===== src/rtl/reg_pkg.sv =====
`default_nettype none
// ============================================================================
//  Module   : reg_pkg
//  Purpose  : Shared definitions for the reg_bank staging/active register
//             bank: the operation-mode encoding and the channel-select width
//             helper.
//  Revision : 1.0  initial release
// ============================================================================
package reg_pkg;

  // Operation applied to a staging register when a write is accepted.
  typedef enum logic [1:0] {
    LOAD = 2'd0,
    SHL  = 2'd1,
    SHR  = 2'd2,
    CLR  = 2'd3
  } mode_e;

  // Channel-select width: clog2 of the channel count, never below one bit,
  // so a single-channel bank still has a usable select port.
  function automatic int ch_width(input int n);
    return (n > 1) ? $clog2(n) : 1;
  endfunction

endpackage : reg_pkg
`default_nettype wire


===== src/rtl/reg_cell.sv =====
`default_nettype none
// ============================================================================
//  Module   : reg_cell
//  Purpose  : One channel of the register bank: a staging register that is
//             edited by LOAD/SHL/SHR/CLR operations, an active register that
//             copies the staging value on commit, and a dirty flag.
//  Ports    : clk, rst      - clock, synchronous active-high reset
//             sel           - operation accepted for this channel this cycle
//             mode          - operation to apply when sel is high
//             wr_data       - LOAD value
//             ser_in        - bit shifted in by SHL (LSB) / SHR (MSB)
//             commit        - copy staging into active, clear dirty
//             stg           - current staging value (flop output)
//             act           - current active value (flop output)
//             dirty         - staging modified since the last commit
//  Revision : 1.0  initial release
// ============================================================================
module reg_cell
  import reg_pkg::*;
#(
  parameter int WIDTH = 8
) (
  input  logic             clk,
  input  logic             rst,
  input  logic             sel,
  input  mode_e            mode,
  input  logic [WIDTH-1:0] wr_data,
  input  logic             ser_in,
  input  logic             commit,
  output logic [WIDTH-1:0] stg,
  output logic [WIDTH-1:0] act,
  output logic             dirty
);

  logic [WIDTH-1:0] stg_q, stg_d;
  logic [WIDTH-1:0] act_q, act_d;
  logic             dirty_q, dirty_d;

  always_comb begin
    stg_d = stg_q;
    if (sel) begin
      case (mode)
        LOAD:    stg_d = wr_data;
        SHL:     stg_d = {stg_q[WIDTH-2:0], ser_in};
        SHR:     stg_d = {ser_in, stg_q[WIDTH-1:1]};
        CLR:     stg_d = '0;
        default: stg_d = stg_q;
      endcase
    end

    // Active takes the pre-write staging value, so a write coinciding with
    // commit lands in staging only.
    act_d = commit ? stg_q : act_q;

    // A same-cycle write wins over commit's clear: the written channel
    // remains dirty because its staging differs from what was just committed.
    dirty_d = dirty_q;
    if (commit) dirty_d = 1'b0;
    if (sel)    dirty_d = 1'b1;
  end

  always_ff @(posedge clk) begin
    if (rst) begin
      stg_q   <= '0;
      act_q   <= '0;
      dirty_q <= 1'b0;
    end else begin
      stg_q   <= stg_d;
      act_q   <= act_d;
      dirty_q <= dirty_d;
    end
  end

  assign stg   = stg_q;
  assign act   = act_q;
  assign dirty = dirty_q;

endmodule : reg_cell
`default_nettype wire


===== src/rtl/reg_bank.sv =====
`default_nettype none
// ============================================================================
//  Module   : reg_bank
//  Purpose  : Bank of NUM_CH double-buffered registers. Writes edit per-channel
//             staging registers; commit copies all staging registers into the
//             active registers at once. Staging values can be read back with
//             one cycle of latency.
//  Ports    : clk, rst  - clock, synchronous active-high reset
//             wr_en     - request one staging operation this cycle
//             wr_ch     - target channel of the operation
//             mode      - LOAD=0, SHL=1, SHR=2, CLR=3
//             wr_data   - LOAD value
//             ser_in    - serial bit for SHL/SHR
//             commit    - copy every staging register to its active register
//             rd_ch     - channel whose staging value is read back
//             rd_data   - registered staging readback (0 for invalid rd_ch)
//             q         - active registers, channel k at [k*WIDTH +: WIDTH]
//             dirty     - per-channel staging-modified flag
//             err       - one-cycle flag for out-of-range wr_ch / rd_ch
//  Revision : 1.0  initial release
// ============================================================================
module reg_bank
  import reg_pkg::*;
#(
  parameter  int WIDTH  = 8,
  parameter  int NUM_CH = 4,
  localparam int CH_W   = ch_width(NUM_CH)
) (
  input  logic                    clk,
  input  logic                    rst,
  input  logic                    wr_en,
  input  logic [CH_W-1:0]         wr_ch,
  input  logic [1:0]              mode,
  input  logic [WIDTH-1:0]        wr_data,
  input  logic                    ser_in,
  input  logic                    commit,
  input  logic [CH_W-1:0]         rd_ch,
  output logic [WIDTH-1:0]        rd_data,
  output logic [NUM_CH*WIDTH-1:0] q,
  output logic [NUM_CH-1:0]       dirty,
  output logic                    err
);

  // Channel count at select width + 1 so the range check also works when
  // NUM_CH is an exact power of two.
  localparam logic [CH_W:0] NUM_CH_L = (CH_W+1)'(NUM_CH);

  logic [WIDTH-1:0]  stg [NUM_CH];
  logic [WIDTH-1:0]  act [NUM_CH];
  logic [NUM_CH-1:0] sel;
  logic [NUM_CH-1:0] cell_dirty;

  logic              wr_valid;
  logic              rd_valid;

  logic [WIDTH-1:0]  rd_data_q, rd_data_d;
  logic              err_q, err_d;

  assign wr_valid = ({1'b0, wr_ch} < NUM_CH_L);
  assign rd_valid = ({1'b0, rd_ch} < NUM_CH_L);

  for (genvar k = 0; k < NUM_CH; k++) begin : g_ch
    assign sel[k] = wr_en && wr_valid && (wr_ch == CH_W'(k));

    reg_cell #(
      .WIDTH (WIDTH)
    ) u_cell (
      .clk     (clk),
      .rst     (rst),
      .sel     (sel[k]),
      .mode    (mode_e'(mode)),
      .wr_data (wr_data),
      .ser_in  (ser_in),
      .commit  (commit),
      .stg     (stg[k]),
      .act     (act[k]),
      .dirty   (cell_dirty[k])
    );

    assign q[k*WIDTH +: WIDTH] = act[k];
  end

  assign dirty = cell_dirty;

  // Readback samples the current staging value, so a write landing on the
  // same edge shows up one cycle later.
  always_comb begin
    rd_data_d = '0;
    for (int k = 0; k < NUM_CH; k++) begin
      if (rd_valid && (rd_ch == CH_W'(k))) rd_data_d = stg[k];
    end
    err_d = (wr_en && !wr_valid) || !rd_valid;
  end

  always_ff @(posedge clk) begin
    if (rst) begin
      rd_data_q <= '0;
      err_q     <= 1'b0;
    end else begin
      rd_data_q <= rd_data_d;
      err_q     <= err_d;
    end
  end

  assign rd_data = rd_data_q;
  assign err     = err_q;

endmodule : reg_bank
`default_nettype wire


===== config.mk =====
export PLATFORM = ihp-sg13g2
export DESIGN_NAME = reg_bank
export DESIGN_NICKNAME = d
export VERILOG_FILES = /design/src/rtl/reg_pkg.sv /design/src/rtl/reg_cell.sv /design/src/rtl/reg_bank.sv
export SDC_FILE = /design/constraint.sdc
export NUM_CORES = 1
export LEC_CHECK = 0
export BUFFER_PORTS_ARGS = -buffer_cell sg13g2_buf_4
export CAP_MARGIN = 0
export CORE_MARGIN = 20
export CORE_UTILIZATION = 48
export DETAILED_ROUTE_END_ITERATION = 8
export GPL_TIMING_DRIVEN = 0
export PLACE_DENSITY = 0.69
export SYNTH_ARGS = -nofsm -noshare
export SYNTH_HDL_FRONTEND = slang
export SYNTH_HIERARCHICAL = 1
export SYNTH_SLANG_ARGS = --single-unit

===== constraint.sdc =====
create_clock -name clk -period 1.7 [get_ports clk]
set_input_delay 0.17 -clock clk [delete_from_list [all_inputs] [get_ports clk]]
set_output_delay 0.17 -clock clk [all_outputs]
set_load 0.01 [all_outputs]

==> key figures, run 1 <==
Yosys
  – FF+latch count, synth: 76
  – Mapped Cells: 372
  – Avg Cell Area, Syn: 19.3 um^2
  – Sequential area share after synthesis: 0.517
  – Syn Std Cell Area: 0.00720 mm^2
  – Cell taking the most area after synthesis: dfrbpq_1
  – Count of cell types in the netlist: 18
  – Largest cells by area after synthesis: dfrbpq_1, mux2_2, a221oi_1
  – Yosys warning total: 7
  – Top-area cell type share of the netlist area: 0.517

Drt
  – Drt drc: 0
  – Routed wl Metal3: 6490 um
  – Vias/cell: between 5 and 6
  – DR WL/cell: around 26 um
  – Routed Antenna Nets: 0
  – Wire length on Metal4: between 300 and 400 um
  – Vias: 3249
  – Drt total wl: ~14000 um
  – TritonRoute pass-1 iters: 4
  – Detailed Route Iter0 Violations: 194
  – WL Metal2: 7410 um
  – Max Used Layer: Metal5

CTS
  – Post-CTS Resized: 0
  – Setup Buffers After CTS: 0
  – Hold_buf cts: 0
  – TritonCTS clock tree: built
  – Maximum buffer depth of the clock tree: 2
  – Worst-skew pair later-pin latency: 340 ps
  – Clk sinks: 76
  – TritonCTS buffer count: 17
  – Worst-path clk slew: 30 ps
  – H-tree depth: 4
  – Root Buffer: buf_4

Setup path
  – FF-to-FF path depth: 3
  – Reg2reg end: g_ch[0].u_cell/stg[3]$_SDFFE_PP0P_
  – Req. time, crit path: 1920 ps
  – Critical path launch point type: input pin
  – R2r setup slk: approximately 950 ps
  – Critical path data arrival time: 1090 ps
  – Maximum net fanout on the critical path: 8
  – Setup crit end kind: flip-flop
  – WS Path Type: in2reg
  – Worst R2R Start: g_ch[0].u_cell/stg[4]$_SDFFE_PP0P_

Finish
  – Non-Filler Instances: 550
  – Synthesis-to-layout area growth: 27.5%
  – Final net count: 567
  – Share of cells above drive strength 1: 0.215
  – Diodes inserted: 0

Timing
  – Max-fanout violation count: 1
  – Fin crit share: 0.515
  – Unrepaired setup endpoints after global routing: no
  – Setup Skew: 4.98 ps
  – Final slew viol count: 0
  – FMAX: between 1 and 1.5 GHz
  – Worst slew pin tran: 237 ps
  – Slew margin rel.: 0.905
  – Final setup TNS: 0 ps
  – Hold Vio Cnt, Final: 0
  – Final Critical Period: 876 ps
  – Final setup violating endpoints: 0

Floorplan
  – Die footprint: 0.0264 mm^2
  – I/O pin total: between 60 and 70
  – Row count: 31
  – Starting Density: 0.504
  – Die W: between 150 and 200 um
  – Core ar.: 0.0143 mm^2
  – Die Height: 162 um
  – # Taps: 0

Flow run
  – Max-cap violations: 0

Global route
  – Pin count of the biggest net entering global routing: 17
  – Remaining Overflow, GRT: 0
  – First-pass GRT wire length: around 23000 um
  – GRT Resource Usage Total: 0.0767
  – Initial antenna violation count: 0
  – Number of global-route vias before repair: ~3400

Power and ir drop
  – Pwr Total: 4.08 mW
  – Leak: roughly 380 nW
  – PwrDens: 445 mW/mm^2
  – Maximum vdd drop: 0.00381 V

Placed design
  – DP Cell Count: 529
  – Final HPWL DP: 11200 um
  – GP Congestion: 0.515
  – IO Port Bufs: 59

Status
  – Failing checks: fanout limit
  – Status: complete, but fails checks

Worst hold path
  – Worst hold path depth: 3
  – Hold path startpoint: rst
  – Class of the worst hold path: in2reg
  – Worst hold endpoint: rd_data[1]$_SDFF_PP0_
-- logic make-up after synthesis --
family	after synthesis	synth area share
and+or+nand+nor	149	0.173
DFF	76	0.517
AOI/OAI and AO/OA	68	0.110
muxes	40	0.130
buffers and inverters	33	0.0635
other	6	0.00605
-- layout make-up --
| cell class | count | area [um^2] |
|---|---|---|
| buffer | 23 | 403 |
| inverter | 10 | 54.4 |
| clock buffer | 17 | 392 |
| clock inverter | 4 | 21.8 |
| timing repair buffer | 86 | 1050 |
| sequential | 76 | 3720 |
| multi-input combinational | 257 | 2970 |
| fill | 709 | 5110 |
| tie | 77 | 559 |
-- where the power goes --
part | switching, mW | total (mW) | internal (mW)
sequential | 0.0429 | 2.54 | 2.50
combinational | 0.160 | 0.356 | 0.196
clock | 0.465 | 1.18 | 0.716
-- worst max-delay path, stage by stage --
cell	delay [ps]
buf_4	70
inv_1	40
nor3_1	100
buf_2	100
buf_1	170
inv_1	80
buf_1	160
a221oi_1	130
nor3_1	70
-- state kept, by name, indices dropped and copies added (netlist names) --
signal             cells
g_ch.u_cell/act       32
g_ch.u_cell/dirty      4
g_ch.u_cell/stg       32
rd_data                8
-- synth_stat cells --
cell type and n:
a21oi_1 36, a221oi_1 32, buf_1 13, buf_16 6, buf_2 4, dfrbpq_1 76
inv_1 10, mux2_1 4, mux2_2 28, mux4_1 8, nand2_1 33, nand2b_1 36
nor2_1 34, nor2b_1 8, nor2b_2 4, nor3_1 34, tiehi 5, tielo 1
-- through the flow --
step	setup slack (ps)	instance area [um^2]	util	hold WS, ps
2_1_floorplan	903	7710	-	223
3_3_place_gp	650	8570	0.600	299
3_5_place_dp	484	8760	0.613	298
4_1_cts	829	9180	0.642	57.3
5_1_grt	761	9180	0.642	58.4
6_report	824	9180	0.642	73.6
-- cell usage in the layout, fill, tap and decap left out, drive strengths merged --
master and instances:
nand2 33, mux4 8, inv 14, nor3 34
a221oi 32, tiehi 76, mux2 32, buf 126
dfrbpq 76, nor2 34, a21oi 36, tielo 1
nor2b 12, nand2b 36
-- worst max path at each step --
| stage | startpoint | end | slack (ps) | cells past startpoint |
|---|---|---|---|---|
| 3_3_place_gp | wr_en | g_ch[3].u_cell/stg[7]$_SDFFE_PP0P_ | 650 | 7 |
| 6_report | wr_en | g_ch[1].u_cell/stg[5]$_SDFFE_PP0P_ | 820 | 9 |
| 2_1_floorplan | wr_en | g_ch[0].u_cell/stg[1]$_SDFFE_PP0P_ | 900 | 6 |
| 4_1_cts | wr_ch[1] | g_ch[2].u_cell/stg[7]$_SDFFE_PP0P_ | 830 | 9 |
| 3_5_place_dp | wr_ch[1] | g_ch[2].u_cell/stg[7]$_SDFFE_PP0P_ | 480 | 9 |
| 5_1_grt | wr_ch[1] | g_ch[2].u_cell/stg[7]$_SDFFE_PP0P_ | 760 | 9 |
-- routing by layer --
layer | track usage | vias up
Metal5 | 0 | -
Metal4 | 0 | 2
Metal3 | 0.124 | 71
Metal2 | 0.191 | 1495
Metal1 | - | 1681
No activity file was read; power rests on OpenSTA's default activity.
==> run 2, diff against run 1 <==
--- a/config.mk
+++ b/config.mk
@@ -5,13 +5,14 @@
 export SDC_FILE = /design/constraint.sdc
 export NUM_CORES = 1
 export LEC_CHECK = 0
+export ABC_AREA = 1
 export BUFFER_PORTS_ARGS = -buffer_cell sg13g2_buf_4
 export CAP_MARGIN = 0
 export CORE_MARGIN = 20
 export CORE_UTILIZATION = 48
 export DETAILED_ROUTE_END_ITERATION = 8
 export GPL_TIMING_DRIVEN = 0
-export PLACE_DENSITY = 0.69
+export PLACE_DENSITY = 0.68
 export SYNTH_ARGS = -nofsm -noshare
 export SYNTH_HDL_FRONTEND = slang
 export SYNTH_HIERARCHICAL = 1
==> constraint.sdc (replaced) <==
create_clock -name clk -period 0.9 [get_ports clk]
set_input_delay 0.09 -clock clk [delete_from_list [all_inputs] [get_ports clk]]
set_output_delay 0.09 -clock clk [all_outputs]
set_load 0.01 [all_outputs]
==> run 2 against run 1 <==
Effect of this change:
- the flow still finishes with violations (fanout limit)
- area after synthesis increased by 13%
- synthesized cell count increased by 52%
- utilization decreased by 1.3 points
- flip-flop and latch count unchanged
- critical path depth decreased by 3
- sequential power increased by 91%
- setup slack got worse by 750 ps
- combinational power increased by 130%
- register-to-register slack got worse by 710 ps
- first-iteration DRC count increased by 26%
==> key figures, run 2 <==
Timing
  – Hold WS: 19.8 ps (-53.8 ps)
  – Unrepaired setup endpoints after global routing: no
  – FMAX: 1.21 GHz
  – Final WS setup: 74.2 ps (-750 ps)
  – Setup Skew: 9.65 ps (+4.68 ps)
  – Max-fanout violation count: 1 (unchanged)
  – Final setup violating endpoints: 0 (unchanged)
  – Hold Vio Cnt, Final: 0 (unchanged)
  – Slew margin rel.: 0.917 (+0.0115)
  – Final setup TNS: 0 ps (unchanged)
  – Fin crit share: 0.918
  – Final slew viol count: 0 (unchanged)
  – Worst slew pin tran: 208 ps (-28.8 ps)
  – Final Critical Period: 826 ps

Finish
  – FILL cells: 875 (+23%)
  – Synthesis-to-layout area growth: 25.3%
  – Commonest non-fill, non-tap cells in the layout: nand2_1, nand3_1, dfrbpq_1, tiehi, a21oi_1
  – Leading cell type in the layout, fill and taps excluded: nand2_1
  – Diodes inserted: 0 (unchanged)
  – Share of cells above drive strength 1: 0.175 (-0.0394)
  – Final net count: 765 (+35%)
  – Non-Filler Instances: 748 (+36%)

Drt
  – Detailed Route Iter0 Violations: 245 (+26%)
  – Drt total wl: 16900 um (+19%)
  – Drt drc: 0 (unchanged)
  – Routed Antenna Nets: 0 (unchanged)
  – TritonRoute pass-1 iters: 4 (unchanged)
  – Vias/cell: 5.39 (-8.7%)
  – DR WL/cell: 22.6 um (-13%)
  – Vias: 4034 (+24%)

Power and ir drop
  – Leak: 436 nW (+15%)
  – Sw Share: 0.178 (+0.0143)
  – Maximum vdd drop: 0.0120 V (+210%)
  – Sequential Power Share: 0.612 (-0.011)
  – Internal power: 6.53 mW (+91%)
  – PwrDens: 778 mW/mm^2 (+75%)
  – Clock Power Share: 0.284 (-0.006)
  – P_sw: 1.41 mW (+110%)
  – Combinational power share: 0.104 (+0.017)
  – Pwr Total: 7.94 mW (+95%)

Floorplan
  – Die footprint: 0.0290 mm^2 (+9.9%)
  – Core ar.: 0.0162 mm^2 (+14%)
  – I/O pin total: 64 (unchanged)
  – Die Height: 170 um (+4.8%)
  – Die W: 170 um (+4.8%)
  – Row count: 33 (+6.5%)
  – Starting Density: 0.502 (-0.00161)
  – # Taps: 0 (unchanged)

Status
  – Failing checks: fanout limit
  – Status: complete, but fails checks

Worst hold path
  – Class of the worst hold path: in2reg

Yosys
  – Mapped Cells: 566 (+52%)
  – Yosys warning total: 7 (unchanged)
  – Top-area cell type share of the netlist area: 0.457 (-0.0604)
  – Syn Std Cell Area: 0.00815 mm^2 (+13%)
  – Count of cell types in the netlist: 19 (+1)
  – Cell taking the most area after synthesis: dfrbpq_1
  – FF+latch count, synth: 76 (unchanged)
  – Avg Cell Area, Syn: 14.4 um^2 (-26%)
  – Count leader, synth: nand2_1
  – Sequential area share after synthesis: 0.457 (-0.0604)
  – Largest cells by area after synthesis: dfrbpq_1, nand2_1, nand3_1
  – Most instantiated cells after synthesis: nand2_1, nand3_1, dfrbpq_1
  – Top FF cell, synth: dfrbpq_1

CTS
  – Root Buffer: buf_4
  – TritonCTS buffer count: 17 (unchanged)
  – Maximum buffer depth of the clock tree: 2 (unchanged)
  – H-tree depth: 4 (unchanged)
  – Worst-path clk slew: 40 ps (about the same)
  – TritonCTS clock tree: built
  – Setup Buffers After CTS: 0 (unchanged)
  – Worst-skew pair later-pin latency: 340 ps (about the same)
  – Clk sinks: 76 (unchanged)

Placed design
  – GP Congestion: 0.497 (-3.4%)
  – Post-Place Setup Slack: -373 ps (-858 ps)
  – DP Cell Count: 722 (+36%)
  – IO Port Bufs: 57 (-3.4%)
  – Final HPWL DP: 13300 um (+19%)

Global route
  – Initial antenna violation count: 0 (unchanged)
  – GRT Resource Usage Total: 0.0815 (+0.00484)
  – Pin count of the biggest net entering global routing: 17 (unchanged)
  – Remaining Overflow, GRT: 0 (unchanged)
  – Number of global-route vias before repair: 4165 (+23%)
  – First-pass GRT wire length: 26800 um (+19%)

Setup path
  – WS Path Type: in2reg
  – Setup crit end kind: flip-flop
  – Maximum net fanout on the critical path: 8 (unchanged)
  – Delay-heaviest family, CP: buffers and inverters
  – Critical path launch point type: input pin
  – Worst-path cell chain: dlygate4sd3_1 > buf_4 > buf_2 > buf_2 > o21ai_1 > a21oi_1
  – Critical path data arrival time: 1040 ps (-50 ps)
  – Slowest cell delay on critical path: 420 ps (+250 ps)
  – Critical-path top delay cell: dlygate4sd3_1
  – Req. time, crit path: 1110 ps (-810 ps)
  – Critical path buffers and inverters: 4 (-2)
  – CP dominant cell by count: buf_2

Flow run
  – Max-cap violations: 0 (unchanged)
run 2: timing repair:
| item | 4_1_cts | 5_1_grt |
|---|---|---|
| hold buffers | 5 | 0 |
| endpoints found under the setup margin | 6 | 14 |
| cloned | 0 | 0 |
| hold endpoints to repair | 24 | 0 |
| gates resized for setup | 1 | 5 |
run 2: cell type report:
type                            instances  area, um^2  share of cell area
Buffer                                 29         697              0.0683
Clock buffer                           17         392              0.0384
Clock inverter                          4        21.8             0.00213
Inverter                               54         327              0.0320
Multi-Input combinational cell        401        3360               0.330
Sequential cell                        76        3720               0.365
Tie cell                               77         559              0.0548
Timing Repair Buffer                   90        1120               0.110
run 2: routing by layer:
layer,routed length (um),vias to the layer above,GRT usage
Metal1,-,2181,-
Metal4,571,0,0.00111
Metal2,8730,1758,0.203
Metal3,7590,95,0.131
Metal5,0,-,0
run 2: worst paths after layout:
path / endpoint / depth (start not counted) / start / slack (ps)
setup / recovery: g_ch[0].u_cell/act[6]$_SDFFE_PP0P_ / 6 / commit / 70
hold / removal: g_ch[2].u_cell/stg[7]$_SDFFE_PP0P_ / 5 / mode[1] / 20
setup reg to reg: rd_data[5]$_SDFF_PP0_ / 4 / g_ch[1].u_cell/stg[5]$_SDFFE_PP0P_ / 240
hold reg to reg: g_ch[0].u_cell/dirty$_SDFFE_PP0P_ / 2 / g_ch[0].u_cell/dirty$_SDFFE_PP0P_ / 310
run 2: kinds of logic after synthesis:
family                 after synthesis  synth area share
AO/OA/AOI/OAI                      100             0.111
buffers and inverters               83             0.126
flip-flops                          76             0.457
AND/OR/NAND/NOR                    301             0.301
other                                6           0.00535
run 2: power by group through the flow:
stage | Combinational, mW | Sequential, mW | Clock (mW)
finish | 0.823 | 4.86 | 2.26
global route | 0.914 | 4.87 | 2.45
CTS | 0.820 | 4.86 | 2.33
detailed placement | 0.799 | 4.91 | 0
global placement | 0.762 | 4.90 | 0
floorplan | 0.481 | 4.90 | 0
run 2: stage by stage:
step                instance area (um^2)   util
detailed placement                  9690  0.597
CTS                                10200  0.628
floorplan                           8660      -
global placement                    9490  0.585
global route                       10200  0.629
finish                             10200  0.629
run 2: worst register-to-register path, delay by kind of cell, from the launching register on:
| kind | cells | stage delay, ps |
|---|---|---|
| DFF | 1 | 230 |
| and+or+nand+nor | 4 | 290 |
